$ cat src/rtl/uart_pkg.sv
// Shared UART definitions: transmitter state encoding, parity modes and baud divisor.
// Kept separate so the receiver can reuse the same encodings.
package uart_pkg;

  typedef enum logic [2:0] {
    IDLE,
    START,
    DATA,
    PAR,
    STOP
  } uart_tx_state_t;

  localparam int PAR_NONE = 0;
  localparam int PAR_ODD  = 1;
  localparam int PAR_EVEN = 2;

  function automatic int baud_cnt(input int clk_freq, input int uart_bps);
    return clk_freq / uart_bps;
  endfunction

endpackage

$ cat src/rtl/uart_tx_fifo.sv
// Synchronous FIFO with power-of-two depth; the head word is readable combinationally.
// Pushes while full are dropped, pops while empty are ignored; level updates one edge later.
module uart_tx_fifo #(
  parameter int WIDTH = 8,
  parameter int DEPTH = 4
) (
  input  logic                     clk_i,
  input  logic                     rst_ni,
  input  logic                     push_i,
  input  logic [WIDTH-1:0]         push_dat_i,
  input  logic                     pop_i,
  output logic [WIDTH-1:0]         pop_dat_o,
  output logic [$clog2(DEPTH):0]   level_o,
  output logic                     full_o,
  output logic                     empty_o
);

  localparam int AW = $clog2(DEPTH);
  localparam int LW = AW + 1;

  logic [WIDTH-1:0] mem_q [DEPTH];
  logic [AW-1:0]    wr_ptr_q, rd_ptr_q;
  logic [LW-1:0]    level_q;
  logic             do_push, do_pop;

  assign full_o    = (level_q == LW'(DEPTH));
  assign empty_o   = (level_q == '0);
  assign do_push   = push_i && !full_o;
  assign do_pop    = pop_i && !empty_o;
  assign level_o   = level_q;
  assign pop_dat_o = mem_q[rd_ptr_q];

  // Pointers are AW bits wide, so they wrap modulo DEPTH on their own.
  always_ff @(posedge clk_i or negedge rst_ni) begin
    if (!rst_ni) begin
      wr_ptr_q <= '0;
      rd_ptr_q <= '0;
      level_q  <= '0;
    end else begin
      if (do_push) wr_ptr_q <= wr_ptr_q + 1'b1;
      if (do_pop)  rd_ptr_q <= rd_ptr_q + 1'b1;
      level_q <= level_q + LW'(do_push) - LW'(do_pop);
    end
  end

  always_ff @(posedge clk_i) begin
    if (do_push) mem_q[wr_ptr_q] <= push_dat_i;
  end

endmodule

$ cat src/rtl/uart_tx_param.sv
// Parametrised UART transmitter behind a small FIFO; start bit appears one edge after the pop.
// tx_ready drops only when the queue is full; frames run back-to-back while words are queued.
module uart_tx_param
  import uart_pkg::*;
#(
  parameter int CLK_FREQ   = 49152000,
  parameter int UART_BPS   = 9600,
  parameter int DATA_BITS  = 8,
  parameter int PARITY     = 0,
  parameter int STOP_BITS  = 1,
  parameter int FIFO_DEPTH = 4
) (
  input  logic                          sys_clk,
  input  logic                          sys_rst_n,
  input  logic [DATA_BITS-1:0]          tx_din,
  input  logic                          tx_valid,
  output logic                          tx_ready,
  output logic                          uart_txd,
  output logic                          tx_busy,
  output logic                          tx_done,
  output logic [$clog2(FIFO_DEPTH):0]   fifo_level
);

  localparam int BPS_CNT = baud_cnt(CLK_FREQ, UART_BPS);
  localparam int CW      = (BPS_CNT > 1) ? $clog2(BPS_CNT) : 1;

  if (BPS_CNT < 2) begin : g_bad_bps
    $error("uart_tx_param: CLK_FREQ/UART_BPS must be at least 2");
  end
  if (DATA_BITS < 5 || DATA_BITS > 9) begin : g_bad_data_bits
    $error("uart_tx_param: DATA_BITS must be 5..9");
  end
  if (PARITY < PAR_NONE || PARITY > PAR_EVEN) begin : g_bad_parity
    $error("uart_tx_param: PARITY must be 0, 1 or 2");
  end
  if (STOP_BITS < 1 || STOP_BITS > 2) begin : g_bad_stop_bits
    $error("uart_tx_param: STOP_BITS must be 1 or 2");
  end
  if (FIFO_DEPTH < 2 || (FIFO_DEPTH & (FIFO_DEPTH - 1)) != 0) begin : g_bad_depth
    $error("uart_tx_param: FIFO_DEPTH must be a power of two >= 2");
  end

  uart_tx_state_t       state_q, state_d;
  logic [CW-1:0]        baud_q, baud_d;
  logic [3:0]           bit_q, bit_d;
  logic [DATA_BITS-1:0] shift_q, shift_d;
  logic                 par_q, par_d;
  logic                 txd_q, txd_d;
  logic                 done_q, done_d;
  logic                 baud_last;
  logic                 fifo_pop, fifo_full, fifo_empty;
  logic [DATA_BITS-1:0] fifo_dat;

  uart_tx_fifo #(
    .WIDTH (DATA_BITS),
    .DEPTH (FIFO_DEPTH)
  ) u_fifo (
    .clk_i      (sys_clk),
    .rst_ni     (sys_rst_n),
    .push_i     (tx_valid),
    .push_dat_i (tx_din),
    .pop_i      (fifo_pop),
    .pop_dat_o  (fifo_dat),
    .level_o    (fifo_level),
    .full_o     (fifo_full),
    .empty_o    (fifo_empty)
  );

  function automatic logic parity_of(input logic [DATA_BITS-1:0] d);
    return (PARITY == PAR_EVEN) ? ^d : ~^d;
  endfunction

  assign baud_last = (baud_q == CW'(BPS_CNT - 1));

  always_comb begin
    state_d  = state_q;
    baud_d   = baud_q + 1'b1;
    bit_d    = bit_q;
    shift_d  = shift_q;
    par_d    = par_q;
    done_d   = 1'b0;
    fifo_pop = 1'b0;
    case (state_q)
      IDLE: begin
        baud_d = '0;
        if (!fifo_empty) begin
          fifo_pop = 1'b1;
          shift_d  = fifo_dat;
          par_d    = parity_of(fifo_dat);
          state_d  = START;
        end
      end
      START: begin
        if (baud_last) begin
          baud_d  = '0;
          bit_d   = '0;
          state_d = DATA;
        end
      end
      DATA: begin
        if (baud_last) begin
          baud_d  = '0;
          shift_d = shift_q >> 1;
          if (bit_q == 4'(DATA_BITS - 1)) begin
            bit_d   = '0;
            state_d = (PARITY != PAR_NONE) ? PAR : STOP;
          end else begin
            bit_d = bit_q + 1'b1;
          end
        end
      end
      PAR: begin
        if (baud_last) begin
          baud_d  = '0;
          bit_d   = '0;
          state_d = STOP;
        end
      end
      STOP: begin
        if (baud_last) begin
          baud_d = '0;
          if (bit_q == 4'(STOP_BITS - 1)) begin
            // Chain straight into the next start bit when a word is waiting.
            done_d = 1'b1;
            bit_d  = '0;
            if (!fifo_empty) begin
              fifo_pop = 1'b1;
              shift_d  = fifo_dat;
              par_d    = parity_of(fifo_dat);
              state_d  = START;
            end else begin
              state_d = IDLE;
            end
          end else begin
            bit_d = bit_q + 1'b1;
          end
        end
      end
      default: state_d = IDLE;
    endcase

    case (state_d)
      START:   txd_d = 1'b0;
      DATA:    txd_d = shift_d[0];
      PAR:     txd_d = par_d;
      default: txd_d = 1'b1;
    endcase
  end

  always_ff @(posedge sys_clk or negedge sys_rst_n) begin
    if (!sys_rst_n) begin
      state_q <= IDLE;
      baud_q  <= '0;
      bit_q   <= '0;
      shift_q <= '0;
      par_q   <= 1'b0;
      txd_q   <= 1'b1;
      done_q  <= 1'b0;
    end else begin
      state_q <= state_d;
      baud_q  <= baud_d;
      bit_q   <= bit_d;
      shift_q <= shift_d;
      par_q   <= par_d;
      txd_q   <= txd_d;
      done_q  <= done_d;
    end
  end

  assign tx_ready = !fifo_full;
  assign uart_txd = txd_q;
  assign tx_busy  = (state_q != IDLE);
  assign tx_done  = done_q;

endmodule

$ cat config.mk
export PLATFORM = ihp-sg13g2
export DESIGN_NAME = uart_tx_param
export DESIGN_NICKNAME = d
export VERILOG_FILES = /design/src/rtl/uart_pkg.sv /design/src/rtl/uart_tx_fifo.sv /design/src/rtl/uart_tx_param.sv
export SDC_FILE = /design/constraint.sdc
export NUM_CORES = 1
export LEC_CHECK = 0
export ABC_AREA = 1
export BUFFER_PORTS_ARGS = -buffer_cell sg13g2_buf_1
export CAP_MARGIN = 25
export CORE_ASPECT_RATIO = 0.7
export CORE_MARGIN = 20
export CORE_UTILIZATION = 52
export DETAILED_ROUTE_END_ITERATION = 12
export GPL_TIMING_DRIVEN = 0
export PLACE_DENSITY = 0.72
export SLEW_MARGIN = 20
export SYNTH_ARGS = -nofsm -noshare
export SYNTH_HDL_FRONTEND = slang
export SYNTH_SLANG_ARGS = --single-unit
$ cat constraint.sdc
create_clock -name sys_clk -period 4.3 [get_ports sys_clk]
set_clock_uncertainty 0.05 [all_clocks]
set_input_delay 0.86 -clock sys_clk [delete_from_list [all_inputs] [get_ports sys_clk]]
set_output_delay 0.86 -clock sys_clk [all_outputs]
set_load 0.02 [all_outputs]
==> out/results.ini, run 1 <==
[yosys]
synthTopCellsByCount = nand2_1, dfrbpq_1, inv_1
synth_ff_type = dfrbpq_1
yosysMostFrequentCell = nand2_1
syn_area_um2 = 6292
ys_ff_latch = 70
synth.avg_cell_area_um2 = 14.88
synth_top_area_cell = dfrbpq_1
syn_inst = 423
yosys_warnings = 1
synth-seq-area-share_pct = 54.50
synthTopCellsByArea = dfrbpq_1, nand2_1, o21ai_1
synth.top_cell.area_share_pct = 54.50
synthDistinctLibCells = 24

[drt]
wl_per_cell_um = 20.35
drt_first_pass_iters = 4
ant_nets = 0
drc = 0
route.final.wire_length_mm = 10.48
vias = 2823
viasPerCell = 5.482
drt_iter0_markers = 135

[global_routing]
grt_first_pass_wirelength_mm = 17.49
grt.overflow.total = 0
grt_usage_pct = 6.756
grt_start_max_net_pins = 17
antenna_found_initial = 0
grt_pass1_vias = 2991

[critical_path]
critPathMaxFanout = 4
arrival_ns = 1.08
reg2reg_setup_slack_ns = 2.31
startpoint_type = flop
cp_num_buf_inv = 3
cp_cell_sequence = nor2_1 -> inv_1 -> nor2_1 -> inv_1 -> buf_1
end_kind = primary output
worst-setup-path-type = reg -> out
cp_top_family = buffers and inverters
critPathRequiredTime_ns = 3.39
critPathMaxStageDelay_ns = 0.20
worst_path_max_delay_cell = dfrbpq_1

[placed_design]
dp_hpwl_mm = 8.002
gp_congestion = 0.4721
numPortBuffers = 17

[timing]
relSlewSlack_pct = 86.95
fin_setup_tns_ns = 0
tightest_slew_ns = 0.3273
min_period_ns = 1.994
max_freq_mhz = 501.5
fin_crit_sh_pct = 46.38
slew_violations = 0
hold_viol_final = 0
rsz0062_at_grt = false
drv_fanout = 1
setup-violations-final = 0

[floorplanning]
coreArea_um2 = 11390
die-area_um2 = 22640
tap_cells = 0
initial_core_util_pct = 55.23
die_w_um = 171.5
io_pins = 18
rows = 23
die_h_um = 132.0

[pwr]
p_leak_nw = 291.9
power_w = 0.001988
ir_drop_mv = 3.103
p_per_area_nw_per_um2 = 275.7

[job]
max_cap_violations = 0

[clocking]
cts_hold_buf = 0
cts.clk_slew.worst_paths_ns = 0.03
cts_tree = built
cts_setup_buffers = 0
cts_num_sinks = 70
clock_latency_ns = 0.34
cts_buffers = 17
post_cts_resized = 0
cts_root_buf = buf_4
ctsHtreeMaxLevel = 4
clockBufferDepth = 2

[run_status]
violations = max-fanout violations
status = complete, but fails checks

[cells_and_area]
antennaDiodeCount = 0
final_util_pct = 63.29
final_nets = 518
fillCellCount = 612
regArea_um2 = 3429
multi_input_area_um2 = 2417
drive_gt1_share_pct = 5.243
syn2layout_area_growth_pct = 14.59

[worst_hold_path]
hold_class = reg -> reg

[layout by cell type (no fill, tap or decap), types with 2 or more instances in the layout]
| master | synthesis | routed |
|---|---|---|
| nand3_1 | 16 | 16 |
| nand2_1 | 86 | 86 |
| buf_8 | 0 | 16 |
| dfrbpq_1 | 70 | 70 |
| nand2_2 | 5 | 5 |
| nand2b_1 | 3 | 3 |
| tiehi | 1 | 32 |
| inv_1 | 62 | 72 |
| nor2b_1 | 5 | 5 |
| xor2_1 | 2 | 2 |
| nor3_1 | 13 | 13 |
| a21oi_1 | 29 | 29 |
| a22oi_1 | 4 | 4 |
| nand4_1 | 4 | 4 |
| o21ai_1 | 54 | 54 |
| buf_1 | 14 | 48 |
| xnor2_1 | 12 | 12 |
| nor2_1 | 35 | 35 |
| nor3_2 | 2 | 2 |
[layer usage]
layer   GRT usage (%)  up-vias  routed length [µm]
Metal2          14.68     1251                5005
Metal4              0        0                 127
Metal5              0        -                   0
Metal1              -     1546                   -
Metal3          12.50       26                5346
[sequential cells by signal (all words and copies together), names as in the netlist, 2 cells and up]
signal and flops:
u_fifo.mem_q 32, baud_q 13, shift_q 8, bit_q 4, state_q 3, u_fifo.level_o 3, u_fifo.rd_ptr_q 2, u_fifo.wr_ptr_q 2
[final cells by class]
| class | instances | share of cell area, % |
|---|---|---|
| plain buffers | 14 | 1.409 |
| clock buffers | 17 | 5.435 |
| clock inverters | 10 | 0.7549 |
| inverters | 62 | 4.680 |
| multi-input cells | 276 | 33.52 |
| flip-flops and latches | 70 | 47.56 |
| tie cells | 32 | 3.221 |
| repair buffers | 34 | 3.422 |
[worst register-to-register path: cells and delay by family (launching register included)]
| family | cells | stage delay (ns) |
|---|---|---|
| xor+xnor | 1 | 0.22 |
| simple gates | 11 | 1.41 |
| flops | 1 | 0.21 |
[where the power goes]
part / internal (W) / switching, W / total [W]
registers: 0.00109 / 0.0000593 / 0.00115
clock network: 0.000287 / 0.000182 / 0.000470
logic: 0.000142 / 0.000223 / 0.000365
[cells by family (layout without fill, tap and decap cells)]
family,count (synthesis),after routing,share of synthesized area [%]
simple gates,173,173,22.09
compound gates,89,89,13.09
buf+inv,76,137,6.978
flops,70,70,54.50
xor+xnor,14,14,3.230
other cells,1,32,0.1153
[per-stage QoR]
step	worst slack (ns)	cells	hold slack, ns	instance area [µm²]
after detailed placement	2.223	488	0.2225	6764
after CTS	2.273	515	0.2337	7210
after floorplan	2.633	454	0.2079	6517
after global routing	2.123	515	0.2452	7210
after global placement	2.196	471	0.2207	6641
final	2.306	515	0.2343	7210
[worst paths after layout]
path,start,to,cells past startpoint
hold / removal,baud_q[0],baud_q[0],1
min in group asynchronous,sys_rst_n,u_fifo.rd_ptr_q[1],1
setup / recovery,state_q[0],tx_busy,5
setup reg to reg,baud_q[0],u_fifo.level_o[2],12
max in group asynchronous,sys_rst_n,u_fifo.level_o[0],3
hold reg to reg,baud_q[0],baud_q[0],1
Power figures use the tool's default switching activity.
==> inputs of run 2 (changes only) <==
--- a/config.mk
+++ b/config.mk
@@ -5,7 +5,7 @@
 export SDC_FILE = /design/constraint.sdc
 export NUM_CORES = 1
 export LEC_CHECK = 0
-export ABC_AREA = 1
+export ABC_AREA = 0
 export BUFFER_PORTS_ARGS = -buffer_cell sg13g2_buf_1
 export CAP_MARGIN = 25
 export CORE_ASPECT_RATIO = 0.7
@@ -13,7 +13,7 @@
 export CORE_UTILIZATION = 52
 export DETAILED_ROUTE_END_ITERATION = 12
 export GPL_TIMING_DRIVEN = 0
-export PLACE_DENSITY = 0.72
+export PLACE_DENSITY = 0.75
 export SLEW_MARGIN = 20
 export SYNTH_ARGS = -nofsm -noshare
 export SYNTH_HDL_FRONTEND = slang
==> constraint.sdc (replaced) <==
create_clock -name sys_clk -period 1.7 [get_ports sys_clk]
set_clock_uncertainty 0.05 [all_clocks]
set_input_delay 0.34 -clock sys_clk [delete_from_list [all_inputs] [get_ports sys_clk]]
set_output_delay 0.34 -clock sys_clk [all_outputs]
set_load 0.02 [all_outputs]
==> out/results.ini, run 2 <==
[critical_path]
reg2reg_setup_slack_ns = 0.09  ; -2.21 ns
critPathRequiredTime_ns = 1.85  ; -1.54 ns
startpoint_type = flop
arrival_ns = 1.76  ; +0.68 ns
worst_path_max_delay_cell = mux4_1
crit_path_frequent_cell = xnor2_1
critPathMaxFanout = 8  ; +4
timing.rr.start = u_fifo.rd_ptr_q[0]
endpoint = par_q
regToRegEndpoint = par_q
worst-setup-path-type = reg -> reg
startpoint = u_fifo.rd_ptr_q[0]
critPathMaxStageDelay_ns = 0.37  ; +0.17 ns
cp_cell_sequence = buf_4 -> buf_1 -> mux4_1 -> xor2_1 -> xnor2_1 -> xnor2_1 -> o21ai_1
end_kind = flop
reg2reg_depth = 7  ; -5

[yosys]
synthDistinctLibCells = 35  ; +46%
yosys_warnings = 1  ; unchanged
synth_compound_area_share_pct = 7.068  ; -6.0 points
synth_ff_type = dfrbpq_1
synthMuxAreaShare_pct = 14.78  ; +15 points
synth_simple_gate_area_share_pct = 16.06  ; -6.0 points
synthTopCellsByCount = dfrbpq_1, mux2_1, nand2_1
syn_area_um2 = 6361  ; +1.1%
synth-seq-area-share_pct = 53.91  ; -0.59 points
yosysMostFrequentCell = dfrbpq_1
ys_ff_latch = 70  ; unchanged
synth.top_cell.area_share_pct = 53.91  ; -0.59 points
syn_inst = 318  ; -25%
synth_top_area_cell = dfrbpq_1
synth_comb_area_leader = simple AND/OR/NAND/NOR gates
synthTopCellsByArea = dfrbpq_1, mux2_1, mux4_1
synth.avg_cell_area_um2 = 20.00  ; +34%
yosys.area_share.xor_xnor_pct = 4.792  ; +1.6 points

[clocking]
cts.clk_slew.worst_paths_ns = 0.03  ; about the same
cts_tree = built
cts_buffers = 17  ; unchanged
cts_num_sinks = 70  ; unchanged
clock_latency_ns = 0.33  ; about the same
cts_hold_buf = 0  ; unchanged
clockBufferDepth = 2  ; unchanged
cts_root_buf = buf_4
ctsHtreeMaxLevel = 4  ; unchanged

[cells_and_area]
regMostFlops = u_fifo.mem_q
syn2layout_area_growth_pct = 15.86
antennaDiodeCount = 0  ; unchanged
final_common_cell = dfrbpq_1
final_cell_mix = dfrbpq_1, buf_1, mux2_1
drive_gt1_share_pct = 8.592  ; +3.3 points
top_regs = u_fifo.mem_q x32, baud_q x13, shift_q x8
largest_reg_flops = 32  ; unchanged
final_nets = 422  ; -19%

[placed_design]
dp_hpwl_mm = 7.675  ; -4.1%
numPortBuffers = 17  ; unchanged
gp_congestion = 0.4682  ; -0.83%
dp_slack_ns = -0.1367  ; -2.360 ns

[global_routing]
grt_first_pass_wirelength_mm = 16.85  ; -3.7%
grt_pass1_vias = 2712  ; -9.3%
grt.overflow.total = 0  ; unchanged
grt_usage_pct = 6.448  ; -0.31 points
grt_start_max_net_pins = 17  ; unchanged
antenna_found_initial = 0  ; unchanged

[pwr]
p_per_area_nw_per_um2 = 682.4  ; +150%
ir_drop_mv = 6.598  ; +110%
p_leak_nw = 302.8  ; +3.7%

[timing]
relSlewSlack_pct = 81.82  ; -5.1 points
max_freq_mhz = 622.5
fin_setup_tns_ns = 0  ; unchanged
drv_fanout = 1  ; unchanged
hold_viol_final = 0  ; unchanged
min_period_ns = 1.606
whs_ns = 0.1872  ; -0.04711 ns
fin_crit_sh_pct = 94.49
setup-violations-final = 0  ; unchanged
tightest_slew_ns = 0.4557  ; +0.1285 ns
slew_violations = 0  ; unchanged
setup_ws_ns = 0.09360  ; -2.212 ns

[drt]
drc = 0  ; unchanged
ant_nets = 0  ; unchanged
wl_per_cell_um = 24.49  ; +20%
drt_iter0_markers = 168  ; +24%
viasPerCell = 6.165  ; +12%
drt_first_pass_iters = 4  ; unchanged
route.final.wire_length_mm = 10.26  ; -2.1%
vias = 2583  ; -8.5%

[run_status]
status = complete, but fails checks
violations = max-fanout violations

[floorplanning]
io_pins = 18  ; unchanged
coreArea_um2 = 11480  ; +0.73%
initial_core_util_pct = 55.43  ; +0.20 points
tap_cells = 0  ; unchanged
rows = 23  ; unchanged
die_h_um = 132.5  ; +0.38%
die_w_um = 172.2  ; +0.42%
die-area_um2 = 22820  ; +0.80%

[worst_hold_path]
hold_class = in -> reg

[job]
max_cap_violations = 0  ; unchanged

-- run 2: power by group --
part           internal, W  switching [W]
logic             0.000510       0.000348
registers          0.00281       0.000176
clock network     0.000725       0.000457
total              0.00405       0.000980
-- run 2: critical path: cells and delay by family, from the launching register on --
kind / cells / cell delay (ns)
buffers and inverters: 2 / 0.43
multiplexers: 1 / 0.37
XOR/XNOR: 3 / 0.36
flip-flops: 1 / 0.17
AO/OA/AOI/OAI: 1 / 0.09
-- run 2: worst min path at each step --
stage / startpoint / end / slack [ns] / depth (start not counted)
floorplan: shift_q[1] / shift_q[1] / 0.21 / 2
global route: tx_din[6] / u_fifo.mem_q[1][6] / 0.16 / 2
finish: tx_din[7] / u_fifo.mem_q[2][7] / 0.19 / 2
detailed placement: shift_q[5] / shift_q[5] / 0.23 / 2
CTS: tx_din[7] / u_fifo.mem_q[2][7] / 0.17 / 2
global placement: shift_q[5] / shift_q[5] / 0.22 / 2
-- run 2: kinds of logic (layout without fill, tap and decap cells) --
| logic type | Yosys count | in the layout |
|---|---|---|
| compound gates | 44 | 44 |
| xor+xnor | 21 | 21 |
| buf+inv | 24 | 94 |
| flops | 70 | 70 |
| mux | 43 | 43 |
| other cells | 1 | 32 |
| simple gates | 115 | 115 |
-- run 2: what timing repair did --
| item | CTS | global route |
|---|---|---|
| cloned | 0 | 0 |
| setup buffers | 4 | 5 |
| gates resized for setup | 2 | 4 |
| pin swaps | 1 | 2 |
| endpoints found under the hold margin | 0 | 0 |
| setup endpoints to repair | 10 | 20 |
-- run 2: final cells by class --
class	instances	area, µm²
multi-input cells	223	2734
tie cells	32	232.2
clock buffers	17	391.9
flip-flops and latches	70	3429
inverters	9	50.80
clock inverters	10	54.43
fillers	548	4106
repair buffers	44	326.6
plain buffers	14	150.6
-- run 2: metal layers --
layer,vias up,wire length [µm],global-route usage (%)
Metal5,-,0,0
Metal4,0,183,0
Metal3,41,4796,11.11
Metal2,1193,5280,15.06
Metal1,1349,-,-
-- run 2: stage by stage --
stage / instances / instance area [µm²] / power, W / util (%)
final: 419 / 7370 / 0.005029 / 64.22
after global routing: 419 / 7370 / 0.005224 / 64.22
after CTS: 415 / 7323 / 0.005065 / 63.81
after detailed placement: 384 / 6840 / 0.003873 / 59.60
after global placement: 366 / 6710 / 0.003827 / 58.47
after floorplan: 349 / 6586 / 0.003640 / -
==> inputs of run 3 (changes only) <==
--- a/config.mk
+++ b/config.mk
@@ -8,12 +8,14 @@
 export ABC_AREA = 0
 export BUFFER_PORTS_ARGS = -buffer_cell sg13g2_buf_1
 export CAP_MARGIN = 25
+export CELL_PAD_IN_SITES_DETAIL_PLACEMENT = 1
+export CELL_PAD_IN_SITES_GLOBAL_PLACEMENT = 2
 export CORE_ASPECT_RATIO = 0.7
-export CORE_MARGIN = 20
-export CORE_UTILIZATION = 52
+export CORE_UTILIZATION = 39
 export DETAILED_ROUTE_END_ITERATION = 12
+export GPL_ROUTABILITY_DRIVEN = 0
 export GPL_TIMING_DRIVEN = 0
-export PLACE_DENSITY = 0.75
+export PLACE_DENSITY_LB_ADDON = 0.1
 export SLEW_MARGIN = 20
 export SYNTH_ARGS = -nofsm -noshare
 export SYNTH_HDL_FRONTEND = slang
==> out/results.ini, run 3 (synthesis results as in run 2) <==
[run_status]
status = complete, but fails checks
violations = max-fanout violations

[cells_and_area]
final_area_um2 = 7731  ; +4.9%
final_cell_mix = dfrbpq_1, buf_1, mux2_1
final_nets = 422  ; unchanged
largest_reg_flops = 32  ; unchanged
antennaDiodeCount = 0  ; unchanged
regMostFlops = u_fifo.mem_q
fin_cells = 419  ; unchanged
final_common_cell = dfrbpq_1
syn2layout_area_growth_pct = 21.53
fillCellCount = 980  ; +79%
top_regs = u_fifo.mem_q x32, baud_q x13, shift_q x8
drive_gt1_share_pct = 9.069  ; +0.48 points

[timing]
slew_violations = 0  ; unchanged
hold_viol_final = 0  ; unchanged
setup-violations-final = 0  ; unchanged
fin_crit_sh_pct = 92.71  ; -1.8 points
tightest_slew_ns = 0.4539  ; -0.001873 ns
drv_fanout = 1  ; unchanged
relSlewSlack_pct = 81.90  ; about the same
min_period_ns = 1.576  ; -0.03030 ns
max_freq_mhz = 634.5  ; +1.9%

[worst_hold_path]
hold_class = in -> reg

[clocking]
ctsHtreeMaxLevel = 4  ; unchanged
cts_hold_buf = 0  ; unchanged
cts_buffers = 17  ; unchanged
clock_latency_ns = 0.29  ; -0.04 ns
cts.clk_slew.worst_paths_ns = 0.03  ; about the same
cts_tree = built
cts_root_buf = buf_8
cts_num_sinks = 70  ; unchanged
clockBufferDepth = 2  ; unchanged

[floorplanning]
die_w_um = 187.7  ; +9.0%
coreArea_um2 = 15530  ; +35%
initial_core_util_pct = 40.96  ; -14 points
die_h_um = 141.9  ; +7.0%
rows = 27  ; +17%
tap_cells = 0  ; unchanged
io_pins = 18  ; unchanged
die-area_um2 = 26620  ; +17%

[critical_path]
cp_num_buf_inv = 2  ; unchanged
worst-setup-path-type = reg -> reg
cp_cell_sequence = nand4_1 -> buf_1 -> nor4_2 -> buf_2 -> nand2_2 -> nor3_2 -> a221oi_1 -> o21ai_1
critPathMaxFanout = 8  ; unchanged
end_kind = flop
worst_path_max_delay_cell = dfrbpq_1
arrival_ns = 1.69  ; -0.07 ns
startpoint_type = flop
cp_top_family = simple AND/OR/NAND/NOR gates
critPathMaxStageDelay_ns = 0.22  ; -0.15 ns
critPathRequiredTime_ns = 1.82  ; -0.03 ns

[drt]
ant_nets = 0  ; unchanged
route.final.wire_length_mm = 11.22  ; +9.3%
drc = 0  ; unchanged
drt_first_pass_iters = 4  ; unchanged
viasPerCell = 5.979  ; -3.0%
drt_iter0_markers = 106  ; -37%
vias = 2505  ; -3.0%
wl_per_cell_um = 26.77  ; +9.3%

[placed_design]
numPortBuffers = 17  ; unchanged
place_area_um2 = 6840  ; unchanged
dp_hpwl_mm = 8.305  ; +8.2%
dpl.cell_count = 384  ; unchanged

[global_routing]
grt.overflow.total = 0  ; unchanged
grt_start_max_net_pins = 17  ; unchanged
grt_first_pass_wirelength_mm = 18.32  ; +8.8%
grt_pass1_vias = 2827  ; +4.2%
antenna_found_initial = 0  ; unchanged
grt_usage_pct = 6.156  ; -0.29 points

[job]
max_cap_violations = 0  ; unchanged

[pwr]
ir_drop_mv = 7.767  ; +18%
p_leak_nw = 506.9  ; +67%
p_per_area_nw_per_um2 = 758.9  ; +11%
power_w = 0.005867  ; +17%

[run 3: path summary, 6_finish.rpt]
path                             from                 end  slack, ns  cells after the start
setup / recovery            baud_q[0]            bit_q[1]       0.12                      8
hold / removal              tx_din[4]  u_fifo.mem_q[3][4]       0.22                      2
setup reg to reg            baud_q[0]            bit_q[1]       0.12                      8
hold reg to reg            shift_q[5]          shift_q[5]       0.23                      2
max in group asynchronous   sys_rst_n          shift_q[3]       0.78                      3
min in group asynchronous   sys_rst_n  u_fifo.rd_ptr_q[0]       0.25                      1
[run 3: metrics by stage]
stage	hold WS [ns]	setup WS [ns]	utilization [%]	setup TNS (ns)
after floorplan	0.2106	0.2795	-	0
after global placement	0.2213	-0.07994	43.21	-0.2479
after detailed placement	0.2269	-0.1241	44.05	-0.9303
after CTS	0.2068	0.03138	49.54	0
after global routing	0.2152	-0.02703	49.78	-0.09158
final	0.2246	0.1239	49.78	0
[run 3: where the power goes]
group	internal [W]	switching (W)
logic	0.000509	0.000349
clock network	0.00142	0.000593
registers	0.00282	0.000176
[run 3: timing repair]
item                                    CTS  global route
endpoints found under the setup margin   20            19
hold endpoints to repair                  0             0
setup buffers                             5             5
pin swaps                                 2             1
resized for setup                         3             5
[run 3: area by class of cell]
| class | count | area (µm²) | area share (%) |
|---|---|---|---|
| clock buffers | 17 | 749.3 | 9.693 |
| clock inverters | 10 | 54.43 | 0.7041 |
| flip-flops and latches | 70 | 3429 | 44.36 |
| plain buffers | 13 | 143.3 | 1.854 |
| inverters | 9 | 50.80 | 0.6571 |
| repair buffers | 45 | 335.7 | 4.342 |
| multi-input cells | 223 | 2736 | 35.39 |
| tie cells | 32 | 232.2 | 3.004 |
[run 3: per-layer routing]
| layer | GRT usage [%] | part of all wire, % | wire [µm] |
|---|---|---|---|
| Metal3 | 10.82 | 50 | 5572 |
| Metal5 | 0 | 0 | 0 |
| Metal2 | 14.20 | 50 | 5614 |
| Metal4 | 0 | 0.28 | 31 |
[run 3: worst register-to-register path, stage by stage, from the launching register on]
cell      delay, ns
dfrbpq_1       0.22
nand4_1        0.20
buf_1          0.14
nor4_2         0.18
buf_2          0.18
nand2_2        0.12
nor3_2         0.14
a221oi_1       0.12
o21ai_1        0.10
